The PDK used here is IHP SG13G2 with a modified .lib file: the timing, capacitance and power values were changed, while the .lef, .gds and wire RC files are unchanged. All results below are for the modified .lib, and differ from what the original PDK gives.

==> src/rtl/mem_pkg.sv <==
`default_nettype none
// ============================================================================
//  Module      : mem_pkg
//  Description : Shared memory-port types: RAM command encoding, arbiter
//                FSM states and requester grant identifiers.
//  Revision    : 1.0 - initial release
// ============================================================================
package mem_pkg;

    // Command presented to the RAM; also used by the cpu and the RAM model
    typedef enum logic [1:0] {
        MNONE  = 2'b00,
        MREAD  = 2'b01,
        MWRITE = 2'b10
    } mem_cmd_e;

    // Arbiter sequencing states
    typedef enum logic [1:0] {
        IDLE = 2'b00,
        RD   = 2'b01,
        WR   = 2'b10,
        DONE = 2'b11
    } arb_state_e;

    // Which requester owns the port
    typedef enum logic {
        FETCH = 1'b0,
        DATA  = 1'b1
    } grant_e;

endpackage
`default_nettype wire

==> src/rtl/arb_rr_pick.sv <==
`default_nettype none
// ============================================================================
//  Module      : arb_rr_pick
//  Description : Combinational 2-way round-robin pick between the fetch and
//                data requesters. On a tie the requester that did not win
//                the previous tie is chosen.
//  Revision    : 1.0 - initial release
// ============================================================================
module arb_rr_pick
    import mem_pkg::*;
(
    input  logic   f_req,
    input  logic   d_req,
    input  grant_e last_grant,
    output grant_e grant,
    output logic   valid
);

    // Lone requester wins outright; a tie goes to the opposite of last_grant
    always_comb begin
        valid = f_req | d_req;
        grant = FETCH;
        if (f_req && d_req) begin
            grant = (last_grant == FETCH) ? DATA : FETCH;
        end else if (d_req) begin
            grant = DATA;
        end
    end

endmodule
`default_nettype wire

==> src/rtl/mem_port_arbiter.sv <==
`default_nettype none
// ============================================================================
//  Module      : mem_port_arbiter
//  Description : Shares one RAM port between instruction fetch and
//                load/store. Each access is sequenced IDLE -> RD/WR -> DONE;
//                the done pulse coincides with the registered read data.
//  Revision    : 1.0 - initial release
// ============================================================================
module mem_port_arbiter
    import mem_pkg::*;
#(
    parameter int AW         = 9,
    parameter int DW         = 16,
    parameter int RD_LATENCY = 1
)(
    input  logic          clk,
    input  logic          reset,
    input  logic          f_req,
    input  logic [AW-1:0] f_addr,
    output logic          f_done,
    output logic [DW-1:0] f_rdata,
    input  logic          d_req,
    input  logic          d_we,
    input  logic [AW-1:0] d_addr,
    input  logic [DW-1:0] d_wdata,
    output logic          d_done,
    output logic [DW-1:0] d_rdata,
    output mem_cmd_e      mem_cmd,
    output logic [AW-1:0] mem_addr,
    output logic [DW-1:0] write_data,
    input  logic [DW-1:0] read_data
);

    // Counter only has to hold RD_LATENCY down to 1
    localparam int c_cnt_w = $clog2(RD_LATENCY + 1);

    arb_state_e           r_state,      w_state_nxt;
    logic [c_cnt_w-1:0]   r_cnt,        w_cnt_nxt;
    grant_e               r_last_grant, w_last_nxt;
    grant_e               r_cur_grant,  w_cur_nxt;
    mem_cmd_e             r_mem_cmd,    w_cmd_nxt;
    logic [AW-1:0]        r_mem_addr,   w_addr_nxt;
    logic [DW-1:0]        r_write_data, w_wdata_nxt;
    logic                 r_f_done,     w_f_done_nxt;
    logic                 r_d_done,     w_d_done_nxt;
    logic [DW-1:0]        r_f_rdata,    w_f_rdata_nxt;
    logic [DW-1:0]        r_d_rdata,    w_d_rdata_nxt;

    grant_e               w_pick_grant;
    logic                 w_pick_valid;

    arb_rr_pick u_pick (
        .f_req      (f_req),
        .d_req      (d_req),
        .last_grant (r_last_grant),
        .grant      (w_pick_grant),
        .valid      (w_pick_valid)
    );

    // Next-state and next-output logic; done pulses default low every cycle
    always_comb begin
        w_state_nxt   = r_state;
        w_cnt_nxt     = r_cnt;
        w_last_nxt    = r_last_grant;
        w_cur_nxt     = r_cur_grant;
        w_cmd_nxt     = r_mem_cmd;
        w_addr_nxt    = r_mem_addr;
        w_wdata_nxt   = r_write_data;
        w_f_done_nxt  = 1'b0;
        w_d_done_nxt  = 1'b0;
        w_f_rdata_nxt = r_f_rdata;
        w_d_rdata_nxt = r_d_rdata;

        case (r_state)
            IDLE: begin
                w_cmd_nxt = MNONE;
                if (w_pick_valid) begin
                    w_cur_nxt = w_pick_grant;
                    // Only a contested grant moves the round-robin pointer
                    if (f_req && d_req) begin
                        w_last_nxt = w_pick_grant;
                    end
                    // Address and data are latched here; later input changes are ignored
                    if ((w_pick_grant == DATA) && d_we) begin
                        w_cmd_nxt   = MWRITE;
                        w_addr_nxt  = d_addr;
                        w_wdata_nxt = d_wdata;
                        w_state_nxt = WR;
                    end else begin
                        w_cmd_nxt   = MREAD;
                        w_addr_nxt  = (w_pick_grant == FETCH) ? f_addr : d_addr;
                        w_cnt_nxt   = c_cnt_w'(RD_LATENCY);
                        w_state_nxt = RD;
                    end
                end
            end

            RD: begin
                if (r_cnt == c_cnt_w'(1)) begin
                    // Last MREAD cycle: read_data is valid now
                    if (r_cur_grant == FETCH) begin
                        w_f_rdata_nxt = read_data;
                        w_f_done_nxt  = 1'b1;
                    end else begin
                        w_d_rdata_nxt = read_data;
                        w_d_done_nxt  = 1'b1;
                    end
                    w_cmd_nxt   = MNONE;
                    w_state_nxt = DONE;
                end else begin
                    w_cnt_nxt = r_cnt - c_cnt_w'(1);
                end
            end

            WR: begin
                w_d_done_nxt = 1'b1;
                w_cmd_nxt    = MNONE;
                w_state_nxt  = DONE;
            end

            DONE: begin
                // Requests are ignored here so a requester dropping req at this edge is never reissued
                w_cmd_nxt   = MNONE;
                w_state_nxt = IDLE;
            end

            default: begin
                w_cmd_nxt   = MNONE;
                w_state_nxt = IDLE;
            end
        endcase
    end

    // State and output registers; reset aborts any transaction in flight
    always_ff @(posedge clk) begin
        if (!reset) begin
            r_state      <= IDLE;
            r_cnt        <= '0;
            r_last_grant <= FETCH;
            r_cur_grant  <= FETCH;
            r_mem_cmd    <= MNONE;
            r_mem_addr   <= '0;
            r_write_data <= '0;
            r_f_done     <= 1'b0;
            r_d_done     <= 1'b0;
            r_f_rdata    <= '0;
            r_d_rdata    <= '0;
        end else begin
            r_state      <= w_state_nxt;
            r_cnt        <= w_cnt_nxt;
            r_last_grant <= w_last_nxt;
            r_cur_grant  <= w_cur_nxt;
            r_mem_cmd    <= w_cmd_nxt;
            r_mem_addr   <= w_addr_nxt;
            r_write_data <= w_wdata_nxt;
            r_f_done     <= w_f_done_nxt;
            r_d_done     <= w_d_done_nxt;
            r_f_rdata    <= w_f_rdata_nxt;
            r_d_rdata    <= w_d_rdata_nxt;
        end
    end

    assign f_done     = r_f_done;
    assign f_rdata    = r_f_rdata;
    assign d_done     = r_d_done;
    assign d_rdata    = r_d_rdata;
    assign mem_cmd    = r_mem_cmd;
    assign mem_addr   = r_mem_addr;
    assign write_data = r_write_data;

endmodule
`default_nettype wire
==> config.mk <==
export PLATFORM = ihp-sg13g2
export DESIGN_NAME = mem_port_arbiter
export DESIGN_NICKNAME = d
export VERILOG_FILES = /design/src/rtl/mem_pkg.sv /design/src/rtl/arb_rr_pick.sv /design/src/rtl/mem_port_arbiter.sv
export SDC_FILE = /design/constraint.sdc
export NUM_CORES = 1
export LEC_CHECK = 0
export BUFFER_PORTS_ARGS = -buffer_cell sg13g2_buf_2
export CORE_ASPECT_RATIO = 0.5
export CORE_MARGIN = 24
export CORE_UTILIZATION = 51
export DETAILED_ROUTE_END_ITERATION = 12
export LIB_FILES = /design/modified/sg13g2_stdcell_typ_1p20V_25C.lib
export PLACE_DENSITY = 0.91
export SKIP_CTS_REPAIR_TIMING = 1
export SLEW_MARGIN = 10
export SYNTH_ARGS = -nofsm -noshare
export SYNTH_HDL_FRONTEND = slang
export SYNTH_SLANG_ARGS = --single-unit
==> constraint.sdc <==
create_clock -name clk -period 1 [get_ports clk]
set_input_delay 0.2 -clock clk [delete_from_list [all_inputs] [get_ports clk]]
set_output_delay 0.2 -clock clk [all_outputs]
set_load 0.005 [all_outputs]
==> ihp-sg13g2_excerpts/config.mk <==
# Some lines of ihp-sg13g2/config.mk
# The design's config.mk overrides what is set with ?=.
export DONT_USE_CELLS += \
sg13g2_lgcp_1 \
sg13g2_sighold \
sg13g2_slgcp_1 \
sg13g2_dfrbp_2
export MIN_ROUTING_LAYER    ?= Metal2
export MAX_ROUTING_LAYER    ?= Metal5
==> ihp-sg13g2_excerpts/tech.lef <==
# Some lines of ihp-sg13g2/lef/sg13g2_tech.lef
LAYER Metal2
  TYPE ROUTING ;
  DIRECTION VERTICAL ;
  PITCH 0.48 ;
  WIDTH 0.20 ;
END Metal2
LAYER Metal3
  TYPE ROUTING ;
  DIRECTION HORIZONTAL ;
  PITCH 0.42 ;
  WIDTH 0.20 ;
END Metal3
LAYER Metal4
  TYPE ROUTING ;
  DIRECTION VERTICAL ;
  PITCH 0.48 ;
  WIDTH 0.20 ;
END Metal4
LAYER Metal5
  TYPE ROUTING ;
  DIRECTION HORIZONTAL ;
  PITCH 0.42 ;
  WIDTH 0.20 ;
END Metal5
# Some lines of ihp-sg13g2/lef/sg13g2_stdcell.lef
SITE CoreSite
  CLASS CORE ;
  SIZE 0.48 BY 3.78 ;
END CoreSite
==> ihp-sg13g2_excerpts/setRC.tcl <==
# Some lines of ihp-sg13g2/setRC.tcl
# Resistance in kohm and capacitance in pF, per um of wire. Final timing uses extracted values instead.
set_layer_rc -layer Metal2 -resistance 2.53519E-03 -capacitance 1.69121E-04
set_layer_rc -layer Metal3 -resistance 1.54329E-03 -capacitance 1.82832E-04
set_layer_rc -layer Metal4 -resistance 6.31424E-04 -capacitance 1.66454E-04
set_layer_rc -layer Metal5 -resistance 6.84051E-04 -capacitance 8.57431E-05
set_wire_rc -signal -resistance 2.07259E-03 -capacitance 1.73072E-04
set_wire_rc -clock -resistance 2.48603E-03 -capacitance 1.44812E-04
==> ihp-sg13g2_excerpts/modified/cells.lib <==
/* modified .lib (not the original values) */
/* An excerpt, not the whole library; the values are the modified ones that the flow read. It holds,
   for a selection of cell families, the type with the most total area after synthesis of run 1.
   Some cells of the worst setup path after layout of run 1 are included. Some of that path's arcs
   have their delay table, with only the index points near the path's slews and loads. Where several
   tables fit an arc's edges, the slowest sets its delay; tables that set no delay on this path are
   left out. Further tables are examples, with their first few index points only. Everything else is
   left out. */
/* /design/modified/sg13g2_stdcell_typ_1p20V_25C.lib (modified) */
library (sg13g2_stdcell_typ_1p20V_25C) {
  delay_model : table_lookup;
  capacitive_load_unit (1,pf);
  leakage_power_unit : "1pW";
  time_unit : "1ns";
  voltage_unit : "1V";
  nom_voltage : 1.2;
  power_lut_template (POWER_7x7ds1) {
    variable_1 : input_transition_time;
    variable_2 : total_output_net_capacitance;
  }
  lu_table_template (TIMING_DELAY_7x7ds1) {
    variable_1 : input_net_transition;
    variable_2 : total_output_net_capacitance;
  }
  power_lut_template (passive_POWER_7x1ds1) {
    variable_1 : input_transition_time;
  }
  cell (sg13g2_a21o_1) {
    area : 12.7008;
    pin (X) {
      direction : "output";
      function : "((A1*A2)+B1)";
      timing () {
        related_pin : "B1";
        timing_sense : positive_unate;
        timing_type : combinational;
        when : "(A1 * !A2)";
        cell_fall (TIMING_DELAY_7x7ds1) {
          index_1 ("0.0966, 0.174, 0.3294");
          index_2 ("0.001, 0.0234");
          values ( \
            "0.156864, 0.240045", \
            "0.187082, 0.272207", \
            "0.231409, 0.319526" \
          );
        }
      }
    }
    pin (A1) {
      direction : "input";
      capacitance : 0.00323392;
    }
    pin (A2) {
      direction : "input";
      capacitance : 0.00334073;
    }
    pin (B1) {
      direction : "input";
      capacitance : 0.00313164;
    }
  }
  cell (sg13g2_a21oi_2) {
    area : 14.5152;
    cell_leakage_power : 157.973;
    pin (Y) {
      direction : "output";
      function : "!((A1*A2)+B1)";
      timing () {
        related_pin : "A1";
        timing_sense : negative_unate;
        timing_type : combinational;
        cell_rise (TIMING_DELAY_7x7ds1) {
          index_1 ("0.0186, 0.0966");
          index_2 ("0.001, 0.0468");
          values ( \
            "0.0546422, 0.228506", \
            "0.0861413, 0.269943" \
          );
        }
      }
    }
    pin (A1) {
      direction : "input";
      capacitance : 0.00691752;
    }
    pin (A2) {
      direction : "input";
      capacitance : 0.00723553;
    }
    pin (B1) {
      direction : "input";
      capacitance : 0.00671173;
    }
  }
  cell (sg13g2_and3_1) {
    area : 12.7008;
    cell_leakage_power : 77.7309;
    pin (X) {
      direction : "output";
      function : "(A*B*C)";
      timing () {
        related_pin : "A";
        timing_sense : positive_unate;
        timing_type : combinational;
        cell_rise (TIMING_DELAY_7x7ds1) {
          index_1 ("0.0186, 0.0966");
          index_2 ("0.001, 0.0234");
          values ( \
            "0.0854054, 0.157233", \
            "0.115615, 0.187927" \
          );
        }
      }
    }
    pin (A) {
      direction : "input";
      capacitance : 0.00284001;
    }
    pin (B) {
      direction : "input";
      capacitance : 0.00281614;
    }
    pin (C) {
      direction : "input";
      capacitance : 0.00282518;
    }
  }
  cell (sg13g2_buf_8) {
    area : 23.5872;
    cell_leakage_power : 651.129;
    pin (X) {
      direction : "output";
      function : "A";
      timing () {
        related_pin : "A";
        timing_sense : positive_unate;
        timing_type : combinational;
        cell_rise (TIMING_DELAY_7x7ds1) {
          index_1 ("0.0186, 0.0966");
          index_2 ("0.001, 0.1872, 0.312");
          values ( \
            "0.0385506, 0.0888106, 0.119079", \
            "0.0646382, 0.11571, 0.145875" \
          );
        }
      }
    }
    pin (A) {
      direction : "input";
      capacitance : 0.00788052;
    }
  }
  cell (sg13g2_dfrbpq_1) {
    area : 48.9888;
    cell_leakage_power : 336.941;
    pin (Q) {
      direction : "output";
      function : "IQ";
      timing () {
        related_pin : "CLK";
        timing_sense : non_unate;
        timing_type : rising_edge;
        cell_fall (TIMING_DELAY_7x7ds1) {
          index_1 ("0.0186, 0.0966");
          index_2 ("0.001, 0.0234, 0.039");
          values ( \
            "0.195942, 0.26558, 0.309538", \
            "0.243705, 0.313503, 0.357636" \
          );
        }
      }
    }
    pin (CLK) {
      direction : "input";
      capacitance : 0.00357289;
      internal_power () {
        rise_power (passive_POWER_7x1ds1) {
          index_1 ("0.0186, 0.0966");
          values ( \
            "0.0128143, 0.0123662" \
          );
        }
      }
    }
    pin (D) {
      direction : "input";
      capacitance : 0.00183131;
    }
    pin (RESET_B) {
      direction : "input";
      capacitance : 0.00656179;
    }
    ff (IQ,IQN) {
      clear : "RESET_B'";
      clocked_on : "CLK";
      next_state : "D";
    }
  }
  cell (sg13g2_inv_1) {
    area : 5.4432;
    cell_leakage_power : 49.7725;
    pin (Y) {
      direction : "output";
      function : "!(A)";
      timing () {
        related_pin : "A";
        timing_sense : negative_unate;
        timing_type : combinational;
        cell_rise (TIMING_DELAY_7x7ds1) {
          index_1 ("0.0186, 0.0966, 0.174");
          index_2 ("0.001, 0.0234");
          values ( \
            "0.0263228, 0.108668", \
            "0.0509868, 0.163045", \
            "0.0633079, 0.206118" \
          );
        }
      }
    }
    pin (A) {
      direction : "input";
      capacitance : 0.00341227;
    }
  }
  cell (sg13g2_nand2b_2) {
    area : 14.5152;
    pin (Y) {
      direction : "output";
      function : "!(!A_N*B)";
      timing () {
        related_pin : "B";
        timing_sense : negative_unate;
        timing_type : combinational;
        cell_fall (TIMING_DELAY_7x7ds1) {
          index_1 ("0.0186, 0.0966, 0.174");
          index_2 ("0.0468, 0.078");
          values ( \
            "0.0916582, 0.139031", \
            "0.120967, 0.168874", \
            "0.146441, 0.197266" \
          );
        }
      }
    }
    pin (A_N) {
      direction : "input";
      capacitance : 0.0027496;
    }
    pin (B) {
      direction : "input";
      capacitance : 0.00701958;
    }
  }
  cell (sg13g2_nand3_1) {
    area : 9.072;
    cell_leakage_power : 92.4159;
    pin (Y) {
      direction : "output";
      function : "!(A*B*C)";
      internal_power () {
        related_pin : "C";
        rise_power (POWER_7x7ds1) {
          index_1 ("0.0186, 0.0966");
          index_2 ("0.001, 0.0234, 0.039");
          values ( \
            "0.00293375, 0.00294861, 0.0028992", \
            "0.00266891, 0.00281552, 0.00280829" \
          );
        }
      }
    }
    pin (A) {
      direction : "input";
      capacitance : 0.00359971;
    }
    pin (B) {
      direction : "input";
      capacitance : 0.00376186;
    }
    pin (C) {
      direction : "input";
      capacitance : 0.00372396;
    }
  }
  cell (sg13g2_nor2_1) {
    area : 7.2576;
    cell_leakage_power : 80.4358;
    pin (Y) {
      direction : "output";
      function : "!(A+B)";
    }
    pin (A) {
      direction : "input";
      capacitance : 0.0031319;
    }
    pin (B) {
      direction : "input";
      capacitance : 0.00300663;
    }
  }
  cell (sg13g2_nor2_2) {
    area : 10.8864;
    pin (Y) {
      direction : "output";
      function : "!(A+B)";
      timing () {
        related_pin : "A";
        timing_sense : negative_unate;
        timing_type : combinational;
        cell_rise (TIMING_DELAY_7x7ds1) {
          index_1 ("0.0186, 0.0966, 0.174");
          index_2 ("0.0234, 0.039");
          values ( \
            "0.0870865, 0.124279", \
            "0.112256, 0.150102", \
            "0.131799, 0.171851" \
          );
        }
      }
    }
    pin (A) {
      direction : "input";
      capacitance : 0.00597742;
    }
    pin (B) {
      direction : "input";
      capacitance : 0.00577245;
    }
  }
  cell (sg13g2_o21ai_1) {
    area : 9.072;
    cell_leakage_power : 94.98;
    pin (Y) {
      direction : "output";
      function : "!((A1+A2)*B1)";
      timing () {
        related_pin : "A1";
        timing_sense : negative_unate;
        timing_type : combinational;
        cell_rise (TIMING_DELAY_7x7ds1) {
          index_1 ("0.0186, 0.0966");
          index_2 ("0.001, 0.0234, 0.039");
          values ( \
            "0.0534732, 0.178902, 0.264787", \
            "0.0762786, 0.204826, 0.290938" \
          );
        }
      }
      internal_power () {
        related_pin : "B1";
        rise_power (POWER_7x7ds1) {
          index_1 ("0.0186, 0.0966");
          index_2 ("0.001, 0.0234");
          values ( \
            "0.00239933, 0.00312693", \
            "0.00218205, 0.00279254" \
          );
        }
      }
    }
    pin (A1) {
      direction : "input";
      capacitance : 0.00441673;
    }
    pin (A2) {
      direction : "input";
      capacitance : 0.00437619;
    }
    pin (B1) {
      direction : "input";
      capacitance : 0.00420462;
    }
  }
  cell (sg13g2_or2_1) {
    area : 9.072;
    cell_leakage_power : 70.0859;
    pin (X) {
      direction : "output";
      function : "(A+B)";
      timing () {
        related_pin : "A";
        timing_sense : positive_unate;
        timing_type : combinational;
        cell_rise (TIMING_DELAY_7x7ds1) {
          index_1 ("0.0186, 0.0966");
          index_2 ("0.001, 0.0234, 0.039");
          values ( \
            "0.038893, 0.0844153, 0.114384", \
            "0.064536, 0.110419, 0.140425" \
          );
        }
      }
    }
    pin (A) {
      direction : "input";
      capacitance : 0.00308594;
    }
    pin (B) {
      direction : "input";
      capacitance : 0.0028714;
    }
  }
  cell (sg13g2_tiehi) {
    area : 7.2576;
    cell_leakage_power : 49.3562;
    pin (L_HI) {
      direction : "output";
      function : "1";
    }
  }
  cell (sg13g2_xor2_1) {
    area : 14.5152;
    cell_leakage_power : 101.649;
    pin (X) {
      direction : "output";
      function : "(A^B)";
      timing () {
        related_pin : "A";
        timing_sense : non_unate;
        timing_type : combinational;
        cell_rise (TIMING_DELAY_7x7ds1) {
          index_1 ("0.0186, 0.0966, 0.174");
          index_2 ("0.001, 0.0234, 0.039");
          values ( \
            "0.0411083, 0.133467, 0.196723", \
            "0.0611377, 0.156637, 0.220099", \
            "0.073395, 0.176141, 0.240134" \
          );
        }
      }
    }
    pin (A) {
      direction : "input";
      capacitance : 0.00626234;
    }
    pin (B) {
      direction : "input";
      capacitance : 0.00559781;
    }
  }
}
The following results are with the modified .lib, not the original.
# After elaboration in Yosys (flattened, before gate mapping)
# Cells that the tools add are included.
dict set report totals {
  regBits 66
  input_bits 55
  out_inout_bits 61
  elab_cells 53
}
dict set report op_classes {
  add_sub_neg 1
  n_eq_ne 6
  mux 20
  bitwise 2
  reduce_logical 13
}
# op n
set op_table {}
lappend op_table {{$mux 9} 2}
lappend op_table {{$reduce_and 3->1} 6}
lappend op_table {{$mux 2} 5}
lappend op_table {{$mux 1} 9}
lappend op_table {{$pmux 2 s4} 1}
lappend op_table {{$pmux 2 s3} 1}
lappend op_table {{$eq 2x2->1 const B} 2}
lappend op_table {{$ne 2x2->1 const B} 2}
lappend op_table {{$pmux 1 s2} 2}
lappend op_table {{$reduce_and 2->1} 2}
lappend op_table {{$eq 2x1->1 const B} 1}
lappend op_table {{$logic_and 1x1->1} 2}
lappend op_table {{$logic_not 2->1} 1}
lappend op_table {{$ne 2x1->1 const B} 1}
lappend op_table {{$reduce_bool 2->1} 1}
lappend op_table {{$reduce_or 2->1} 1}
lappend op_table {{$not 1->1} 1}
lappend op_table {{$or 1x1->1} 1}
lappend op_table {{$sub 1x1->1 const B} 1}

# Depth between registers and ports, before layout
# Gate-level depths: netlist of run 1.
dict set report depth {
  word_depth 6
  ltp_mapped 6
}

# By module
# Synthesis of run 1 repeated with hierarchy kept, for this count alone.
dict set report hier_totals {
  hier_cells 301
  area_unflattened_um2 5873.2
}
# mod n_inst cells_each area_each_um2 seq_area_each_um2
set by_module_without_submodules {}
lappend by_module_without_submodules {mem_port_arbiter 1 298 5840.6 3233.3}
lappend by_module_without_submodules {arb_rr_pick 1 3 32.7 0.0}

# Worst setup path before layout of run 1
# No wires, ideal clock.
dict set report synth_path {
  path_kind {reg2reg}
  start {register r_state[1]}
  end {register r_mem_addr[0] (netlist: mem_addr[0])}
  t_arrival_ns 0.636
  required_time_ns 0.840
  path_slack_ns 0.204
  stages_incl_launch_ff 6
  n_path_buf 1
  cell_sequence {dfrbpq_1 > nor2_2 > nor2b_2 > buf_8 > o21ai_1 > a21oi_2}
}
dict set report synth_between {
  elab_chain_cells 2
}
# element line_no
set synth_lines {}
lappend synth_lines {{start, declared} mem_port_arbiter.sv:37} ;# arb_state_e r_state, w_state_nxt;
lappend synth_lines {{start signal, assigned} mem_port_arbiter.sv:149} ;# r_state <= w_state_nxt;
lappend synth_lines {{$logic_not 2->1} mem_port_arbiter.sv:74} ;# case (r_state)
lappend synth_lines {{$reduce_and 2->1 (no line)} -}
lappend synth_lines {{end signal, assigned} mem_port_arbiter.sv:154} ;# r_mem_addr <= w_addr_nxt;
lappend synth_lines {{end, declared} mem_port_arbiter.sv:42} ;# logic [AW-1:0] r_mem_addr, w_addr_nxt;
# No other way between the ends.
# A chain may end at the register's enable or synchronous reset.

# Worst setup path in the final report of run 1
dict set report layout_path {
  start {register r_state[1]}
  end {register r_mem_cmd[0] (netlist: mem_cmd[0])}
}
dict set report layout_between {
  elab_chain_cells 3
}
# element line_no
set layout_lines {}
lappend layout_lines {{$eq 2x2->1} mem_port_arbiter.sv:74}
lappend layout_lines {{$reduce_or 2->1 (no line)} -}
lappend layout_lines {{$pmux 2 s3} mem_port_arbiter.sv:74}
lappend layout_lines {{end signal, assigned} mem_port_arbiter.sv:153} ;# r_mem_cmd <= w_cmd_nxt;
lappend layout_lines {{end, declared} mem_port_arbiter.sv:41} ;# mem_cmd_e r_mem_cmd, w_cmd_nxt;
# Parallel ways exist; a longest one is shown, timed or not.

# The excerpt's cells in the synthesized netlist of run 1
# cell_type n area_um2
set synth_cells_by_type {}
lappend synth_cells_by_type {dfrbpq_1 66 3233.3}
lappend synth_cells_by_type {o21ai_1 58 526.2}
lappend synth_cells_by_type {nand3_1 50 453.6}
lappend synth_cells_by_type {a21oi_2 19 275.8}
lappend synth_cells_by_type {buf_8 6 141.5}
lappend synth_cells_by_type {nor2_1 5 36.3}
lappend synth_cells_by_type {nand2b_2 2 29.0}
lappend synth_cells_by_type {inv_1 3 16.3}
lappend synth_cells_by_type {xor2_1 1 14.5}
lappend synth_cells_by_type {a21o_1 1 12.7}
lappend synth_cells_by_type {and3_1 1 12.7}
lappend synth_cells_by_type {nor2_2 1 10.9}
lappend synth_cells_by_type {or2_1 1 9.1}
lappend synth_cells_by_type {tiehi 1 7.3}
lappend synth_cells_by_type {{other types (12)} 78 662.3}
lappend synth_cells_by_type {total 293 5441.4}

# Cell delays on the worst setup path of the routed design of run 1
# Extracted parasitics: loads include the wires, and delays are computed at the effective capacitance, not at the whole load.
dict set report layout_launch {
  path_kind {reg2reg}
  launch_clk_at_ns 0.1817
}
# cell_type pins edge_in_out input_wire_delay_ns input_transition_ns output_load_pF cell_delay_ns
set layout_arcs {}
lappend layout_arcs {dfrbpq_1 {CLK -> Q} {rise -> fall} 0.0000 0.0172 0.0164 0.2430}
lappend layout_arcs {nor2_2 {A -> Y} {fall -> rise} 0.0002 0.0741 0.0239 0.1060}
lappend layout_arcs {nand2b_2 {B -> Y} {rise -> fall} 0.0004 0.0948 0.0498 0.1246}
lappend layout_arcs {a21o_1 {B1 -> X} {fall -> fall} 0.0003 0.1130 0.0091 0.1936}
lappend layout_arcs {a21oi_2 {A1 -> Y} {fall -> rise} 0.0001 0.0577 0.0039 0.0816}
dict set report layout_capture {
  t_arrival_ns 0.9314
  required_time_ns 1.0094
  path_slack_ns 0.0779
}

The following results are with the modified .lib, not the original.
==> results of run 1 <==
-- power by group through the flow --
stage                     Clock, W  Sequential (W)  Combinational [W]
after detailed placement         0         0.00448           0.000693
after global routing       0.00432         0.00448           0.000774
after floorplan                  0         0.00448           0.000432
after CTS                  0.00419         0.00446           0.000705
after global placement           0         0.00448           0.000682
final                      0.00417         0.00446           0.000709
-- sequential cells by signal (all words and copies together) (netlist names) --
register	count
d_done	1
mem_addr	9
f_done	1
r_cur_grant	1
r_state	2
r_last_grant	1
f_rdata	16
d_rdata	16
mem_cmd	2
r_cnt	1
write_data	16
-- final cells by class --
| class | instances | area [um2] |
|---|---|---|
| Sequential cell | 66 | 3240 |
| Timing Repair Buffer | 159 | 1460 |
| Tie cell | 66 | 479 |
| Clock buffer | 31 | 953 |
| Fill cell | 378 | 1930 |
| Inverter | 3 | 16.3 |
| Multi-Input combinational cell | 199 | 1850 |
-- worst max-delay path: stages (launching register included) --
cell and delay (ns):
dfrbpq_1 0.24, nor2_2 0.11, nand2b_2 0.12, a21o_1 0.19, a21oi_2 0.08
-- stage by stage --
step	util [%]	power (W)
global route	80.5	0.00957
detailed placement	70.8	0.00518
CTS	80.4	0.00936
floorplan	-	0.00491
global placement	70.8	0.00516
finish	80.5	0.00934
-- path summary, 6_finish.rpt --
| path | startpoint | end | slack, ns | cells after the start |
|---|---|---|---|---|
| min reg2reg | d_rdata[10] | d_rdata[10] | 0.32 | 2 |
| max reg2reg | r_state[1] | mem_cmd[0] | 0.08 | 4 |
| min | d_wdata[12] | write_data[12] | 0.16 | 3 |
| max | r_state[1] | mem_cmd[0] | 0.08 | 4 |
-- layout by cell type, fill, tap and decap left out --
master / n
tiehi: 66
and2_1: 1
nor2_1: 5
a21o_1: 1
nand2_2: 1
nand3_1: 50
nand4_1: 1
nand2_1: 47
buf_2: 121
dfrbpq_2: 1
buf_8: 4
a21oi_1: 5
and2_2: 1
nand3b_1: 1
inv_1: 3
buf_1: 30
and3_1: 1
dfrbpq_1: 65
buf_4: 19
nor3_1: 2
nor2b_2: 1
or2_1: 1
xor2_1: 1
o21ai_1: 58
buf_16: 16
nand2b_2: 2
a21oi_2: 19
nor2_2: 1
-- per-layer routing --
metal	vias up	share of wire, %
Metal1	1458	-
Metal2	1244	61
Metal3	54	37
Metal4	2	2.2
Metal5	-	0.14
-- cells by family after synthesis --
family          after synthesis
compound gates               83
xor+xnor                      1
buf+inv                      27
flops                        66
other cells                   1
simple gates                115
==> metrics.yaml, run 1 <==
fmaxAchievable_ghz: 1.08
hold_viol: 0
tritoncts: "built"
yosys.area.top_type: "dfrbpq_1"
clkPwrFrac_pct: 44.6
fin_skew_ns: 0.00710
first_global_vias: 2855
relSlewSlack_pct: 89.9
yosys-top-cells-count: "66 x dfrbpq_1, 58 x o21ai_1, 50 x nand3_1"
fin_nets: 567
drv_fanout: 1
yosysTopAreaCellShare_pct: 59.4
muxShareOfSynthArea_pct: 0
arrival_ns: 0.93
ys_seq_elements: 66
chipWidth_um: 194
maxCapViolCount: 0
setup_tns_ns: 0
clockBufferDepth: 2
violations: "fanout limit"
synth_top_flop_cell: "dfrbpq_1"
dpl.hpwl_mm: 10.0
power_density_nw_per_um2: 1170
die_y_um: 121
dieArea_um2: 23500
synth_comb_area_leader: "simple AND/OR/NAND/NOR gates"
antenna_left: 0
synth-compound-area-share_pct: 15.8
cts-root-buf: "buf_8"
use_metal4_pct: 0.293
finalCritPeriodShare_pct: 92.2
hold_path_class: "in2reg"
ir_drop_mv: 22.6
clk_latency_ns: 0.18
gr-usage-metal3_pct: 10.2
top_usage_layer: "Metal2"
crit_required_ns: 1.01
end_kind: "flop"
synth_area_per_cell_um2: 18.6
synth_cell_type_count: 26
clk_pin_slew_ns: 0.02
post-place-ws_ns: 0.0685
wl_per_cell_um: 24.9
yosys_warnings: 1
p_sw_w: 0.00149
grt_use_total_pct: 7.51
synth_area_leaders: "dfrbpq_1 59%, o21ai_1 9.7%, nand3_1 8.3%, nand2_1 6.3%, a21oi_2 5.1%"
min_period_ns: 0.922
rows: 18
tightest_slew_ns: 0.253
syn_area_um2: 5440
power_leakage_nw: 163
grtUsagemetal2_pct: 21.0
synth-simple-area-share_pct: 18.0
io_buffers: 115
fp.coreArea_um2: 9930
internal_power_w: 0.00785
crit_path_max_fanout: 7
dp.cells: 492
grt_max_degree: 17
wirelength_mm: 13.0
synthXorXnorAreaFrac_pct: 0.267
wl_metal2_mm: 7.91
whs_ns: 0.161
wl_metal3_mm: 4.83
grt_overflow: 0
synth.most_common_cell: "dfrbpq_1"
initial_utilization_pct: 54.8
drive_above_1_share_pct: 35.5
power_frac_comb_pct: 7.6
diodes: 0
antenna_found_initial: 0
setup_viol: 0
p_seq_share_pct: 47.8
ioPinCount: 116
syn_inst: 293
rsz0062_at_grt: "no"
outcome: "finished, violations left"
grt_pass1_wl_mm: 19.7
layout.cells.non_filler: 524
route.detailed.drc: 0
area_growth_pct: 46.9
criticalPathCategory: "reg2reg"
swShare_pct: 15.9
drtIter0Drc: 161
place.gp.congestion: 0.535
synth-seq-area-share_pct: 59.4
wl_metal4_um: 285
drt_first_pass_iters: 4
startpoint_type: "flop"
numCtsBuffers: 17
detailed_place.area_um2: 7030
num_tap_cells: 0
routed_via_density: 5.26
cts_sinks: 66
post-route-cell-area_um2: 7990
vias: 2758
setup_ws_ns: 0.0779
htreeDepth: 4
slew_violations: 0
(Power assumes the default switching activity.)
==> run 2, diff against run 1 <==
--- a/config.mk
+++ b/config.mk
@@ -8,7 +8,7 @@
 export BUFFER_PORTS_ARGS = -buffer_cell sg13g2_buf_2
 export CORE_ASPECT_RATIO = 0.5
 export CORE_MARGIN = 24
-export CORE_UTILIZATION = 51
+export CORE_UTILIZATION = 52
 export DETAILED_ROUTE_END_ITERATION = 12
 export LIB_FILES = /design/modified/sg13g2_stdcell_typ_1p20V_25C.lib
 export PLACE_DENSITY = 0.91
@@ -16,4 +16,5 @@
 export SLEW_MARGIN = 10
 export SYNTH_ARGS = -nofsm -noshare
 export SYNTH_HDL_FRONTEND = slang
+export SYNTH_HIERARCHICAL = 1
 export SYNTH_SLANG_ARGS = --single-unit
The following results are with the modified .lib, not the original.
==> run 2 against run 1 <==
  * The flow still finishes with violations (fanout limit)
  * Power down 0.73%
  * Flip-flop and latch count unchanged
  * Clock power about the same
  * Sequential share of layout area fell by 2.4 points
  * Critical path depth stayed put
  * Maximum frequency down 1.7%
  * Count of clock-buffer cells in the layout stayed put
  * Critical path type unchanged
==> metrics.yaml, run 2 <==
outcome: "finished, violations left"
violations: "fanout limit"
min_period_ns: 0.938
fillers: 417
routed_via_density: 5.06
dieArea_um2: 24400
fin_nets: 578
place.gp.congestion: 0.520
ir_drop_mv: 6.69
crit_required_ns: 1.03
chipWidth_um: 198
p_total_w: 0.00927
crit_path_max_fanout: 5
rows: 19
antenna_left: 0
dpl.hpwl_mm: 10.1
wl_metal4_um: 504
cpPeakStageDelay_ns: 0.28
numCtsBuffers: 17
tritoncts: "built"
antenna_found_initial: 0
crit_buf_inv: 1
end_kind: "flop"
yosysTopAreaCellShare_pct: 55.1
synth_area_per_cell_um2: 19.5
power_density_nw_per_um2: 1090
fmaxAchievable_ghz: 1.07
cts_sinks: 66
synth.most_common_cell: "and2_1"
crit_family: "flip-flops"
drv_fanout: 1
htreeDepth: 4
cts-root-buf: "buf_8"
syn_area_um2: 5870
yosys-top-cells-count: "82 x and2_1, 66 x dfrbpq_1, 49 x mux2_1"
drive_above_1_share_pct: 30.8
finalCritPeriodShare_pct: 93.8
rsz0062_at_grt: "no"
synth_area_leaders: "dfrbpq_1 55%, mux2_1 15%, and2_1 13%, a21oi_1 2.3%, and4_1 2.2%"
setup_viol: 0
clk_latency_ns: 0.19
yosys_warnings: 4
hold_path_class: "in2reg"
route.detailed.drc: 0
synth_top_flop_cell: "dfrbpq_1"
wl_metal2_mm: 7.91
whs_ns: 0.248
clk_pin_slew_ns: 0.02
syn_inst: 301
num_tap_cells: 0
vias: 2708
setup_ws_ns: 0.0622
synth_cell_type_count: 28
yosys.area.top_type: "dfrbpq_1"
ioPinCount: 116
fin_skew_ns: 0.00484
ys_seq_elements: 66
grt_overflow: 0
tightest_slew_ns: 0.184
initial_utilization_pct: 54.4
grt_max_degree: 17
clockBufferDepth: 2
slew_violations: 0
crit_chain: "nor2b_2 -> buf_1 -> nand3_1 -> mux2_1"
final_common_cell: "buf_2"
relSlewSlack_pct: 92.6
grt_pass1_wl_mm: 20.2
power_leakage_nw: 180
diodes: 0
arrival_ns: 0.97
fp.coreArea_um2: 10800
die_y_um: 123
wl_metal3_mm: 5.00
final_cell_mix: "120 x buf_2, 82 x and2_1, 66 x tiehi, 64 x dfrbpq_1, 49 x mux2_1"
wirelength_mm: 13.4
startpoint_type: "flop"
wl_per_cell_um: 25.1
first_global_vias: 2875
cp_slowest_cell: "dfrbpq_2"
io_buffers: 115
post-place-ws_ns: 0.00796
hold_viol: 0
area_growth_pct: 44.7
maxCapViolCount: 0
drt_first_pass_iters: 4
criticalPathCategory: "reg2reg"
grt_use_total_pct: 7.44
drtIter0Drc: 148
synth-seq-area-share_pct: 55.1
run 2: power by group:
part	internal (W)	total, W	switching, W
sequential	0.00437	0.00442	0.0000510
combinational	0.000368	0.000688	0.000319
clock	0.00313	0.00417	0.00104
total	0.00787	0.00927	0.00141
run 2: kinds of logic (layout without fill, tap and decap cells):
kind of cell | count (synthesis) | in the layout | share of synthesized area, %
compound gates | 20 | 20 | 3.40
buf+inv | 28 | 197 | 4.29
flops | 66 | 66 | 55.1
mux | 49 | 49 | 15.1
other cells | 1 | 66 | 0.124
simple gates | 137 | 137 | 22.0
run 2: worst register-to-register path: cells and delay by family, from the launching register on:
family / cells / stage delay (ns)
and+or+nand+nor: 2 / 0.27
buffers and inverters: 1 / 0.09
muxes: 1 / 0.15
DFF: 1 / 0.28
run 2: per-layer routing:
metal / vias to the layer above / track usage, % / share of wire, %
Metal1: 1459 / - / -
Metal2: 1179 / 20.2 / 59
Metal3: 70 / 10.1 / 37
Metal4: 0 / 0.575 / 3.8
Metal5: - / 0 / 0
run 2: worst paths after layout:
path	start	to	slack [ns]	depth (start not counted)
worst min register to register	mem_addr[3]	mem_addr[3]	0.35	2
worst max register to register	r_state[0]	d_rdata[0]	0.06	4
worst min-delay path	d_wdata[10]	write_data[10]	0.25	3
worst max-delay path	r_state[0]	d_rdata[0]	0.06	4
run 2: area by class of cell:
cell class | instances | area [um2] | area share [%]
sequential | 66 | 3240 | 38.1
timing repair buffer | 161 | 1420 | 16.6
tie | 66 | 479 | 5.64
inverter | 5 | 36.3 | 0.427
multi-input combinational | 206 | 2380 | 28.0
clock buffer | 31 | 953 | 11.2
run 2: through the flow:
| step | setup TNS, ns | instance area [um2] | std cells | util [%] |
|---|---|---|---|---|
| finish | 0 | 8500 | 535 | 78.8 |
| global route | 0 | 8500 | 535 | 78.8 |
| CTS | -0.0364 | 8490 | 534 | 78.7 |
| detailed placement | 0 | 7540 | 503 | 69.8 |
| global placement | 0 | 7540 | 503 | 69.8 |
| floorplan | 0 | 6340 | 366 | - |
==> run 3, diff against run 2 <==
--- a/config.mk
+++ b/config.mk
@@ -10,8 +10,10 @@
 export CORE_MARGIN = 24
 export CORE_UTILIZATION = 52
 export DETAILED_ROUTE_END_ITERATION = 12
+export GPL_TIMING_DRIVEN = 0
 export LIB_FILES = /design/modified/sg13g2_stdcell_typ_1p20V_25C.lib
 export PLACE_DENSITY = 0.91
+export RECOVER_POWER = 100
 export SKIP_CTS_REPAIR_TIMING = 1
 export SLEW_MARGIN = 10
 export SYNTH_ARGS = -nofsm -noshare
The following results are with the modified .lib, not the original.
==> run 3 against run 2 <==
  * Critical path type unchanged
  * The flow still finishes with violations (fanout limit)
  * Worst setup slack lost 0.059 ns
  * Sequential share of layout area shrank 0.32 points
  * Largest cell class unchanged
  * Global-route usage grew 0.35 points
==> metrics.yaml, run 3 (synthesized netlist as in run 2, its figures left out) <==
outcome: "finished, violations left"
violations: "fanout limit"
finalCritPeriodShare_pct: 99.6
cp_slowest_cell: "dfrbpq_2"
end_kind: "flop"
min_period_ns: 0.996
diodes: 0
tightest_slew_ns: 0.206
post-route-cell-area_um2: 8580
clk_latency_ns: 0.18
ir_drop_mv: 13.2
dieArea_um2: 24400
relSlewSlack_pct: 91.8
io_buffers: 115
grt_overflow: 0
fin_nets: 594
hold_viol: 0
ioPinCount: 116
maxCapViolCount: 0
clockBufferDepth: 2
swShare_pct: 15.6
crit_required_ns: 1.03
wirelength_mm: 14.9
post-place-ws_ns: -0.347
grt_max_degree: 17
die_y_um: 123
wl_metal4_um: 635
wl_metal2_mm: 8.55
clkPwrFrac_pct: 44.9
cpPeakStageDelay_ns: 0.26
final-seq-area_um2: 3240
fp.coreArea_um2: 10800
clk_pin_slew_ns: 0.02
fillers: 428
hold_start: "d_wdata[13]"
detailed_place.area_um2: 7530
drive_above_1_share_pct: 20.5
crit_chain: "nor2b_2 -> nand3_1 -> buf_8 -> buf_4 -> buf_4 -> mux2_1"
criticalPathCategory: "reg2reg"
p_sw_w: 0.00146
chipWidth_um: 198
drv_fanout: 1
routed_via_density: 5.23
area_growth_pct: 46.0
slew_violations: 0
rows: 19
wl_metal3_mm: 5.65
num_tap_cells: 0
wl_per_cell_um: 27.0
whs_ns: 0.249
crit_path_max_fanout: 8
startpoint_type: "flop"
power_density_nw_per_um2: 1090
arrival_ns: 1.02
vias: 2884
r2r-start: "r_state[0]"
drtIter0Drc: 151
initial_utilization_pct: 54.4
hold_path_class: "in2reg"
crit_path_start: "r_state[0]"
setup_ws_ns: 0.00365
grt_use_total_pct: 7.79
cts_sinks: 66
place.gp.congestion: 0.524
setup_viol: 0
final_common_cell: "buf_1"
rsz0062_at_grt: "yes"
drt_first_pass_iters: 4
route.detailed.drc: 0
cts-root-buf: "buf_8"
antenna_found_initial: 0
fin_skew_ns: 0.00416
fmaxAchievable_ghz: 1.00
tritoncts: "built"
internal_power_w: 0.00788
antenna_left: 0
p_seq_share_pct: 47.3
power_leakage_nw: 172
numCtsBuffers: 17
grt_pass1_wl_mm: 21.1
multiInputGateArea_um2: 2390
final_cell_mix: "108 x buf_1, 82 x and2_1, 66 x tiehi, 63 x dfrbpq_1, 59 x buf_2"
power_frac_comb_pct: 7.8
path_common_cell: "buf_4"
dpl.hpwl_mm: 10.9
htreeDepth: 4
first_global_vias: 2882
-- run 3: power by group through the flow --
stage	combinational [W]	sequential, W	clock (W)
2_1_floorplan	0.000400	0.00443	0
3_3_place_gp	0.000640	0.00443	0
3_5_place_dp	0.000677	0.00443	0
4_1_cts	0.000689	0.00441	0.00422
5_1_grt	0.000791	0.00442	0.00436
6_report	0.000727	0.00442	0.00419
-- run 3: layout make-up --
cell class,count,area share [%]
buffer,23,2.69
inverter,5,0.444
timing repair buffer,154,14.6
multi-input combinational,206,27.8
tie,66,5.58
sequential,66,37.8
clock buffer,31,11.1
-- run 3: path summary, 6_finish.rpt --
path | depth (start not counted) | endpoint | slack [ns]
max | 6 | f_rdata[0] | 0.004
min | 3 | write_data[13] | 0.25
max reg2reg | 6 | f_rdata[0] | 0.004
min reg2reg | 2 | mem_addr[6] | 0.35
-- run 3: per-layer routing --
metal   GRT usage [%]  share of wire, %  up-vias
Metal4              0               4.3        3
Metal1              -                 -     1489
Metal3           11.1                38       88
Metal2           21.2                57     1304
Metal5              0              0.20        -
-- run 3: metrics by stage --
step                utilization, %  TNS, ns  cells  total power (W)
detailed placement            69.7    -5.36    500          0.00511
global route                  79.5   -0.347    551          0.00958
floorplan                        -        0    366          0.00483
global placement              68.5    -1.51    481          0.00507
finish                        79.5        0    551          0.00933
CTS                           78.6    -5.38    531          0.00932
-- run 3: critical path: cells and delay by family, from the launching register on --
family                 cells  cell delay (ns)
flip-flops                 1             0.26
AND/OR/NAND/NOR            2             0.24
buffers and inverters      3             0.22
multiplexers               1             0.12
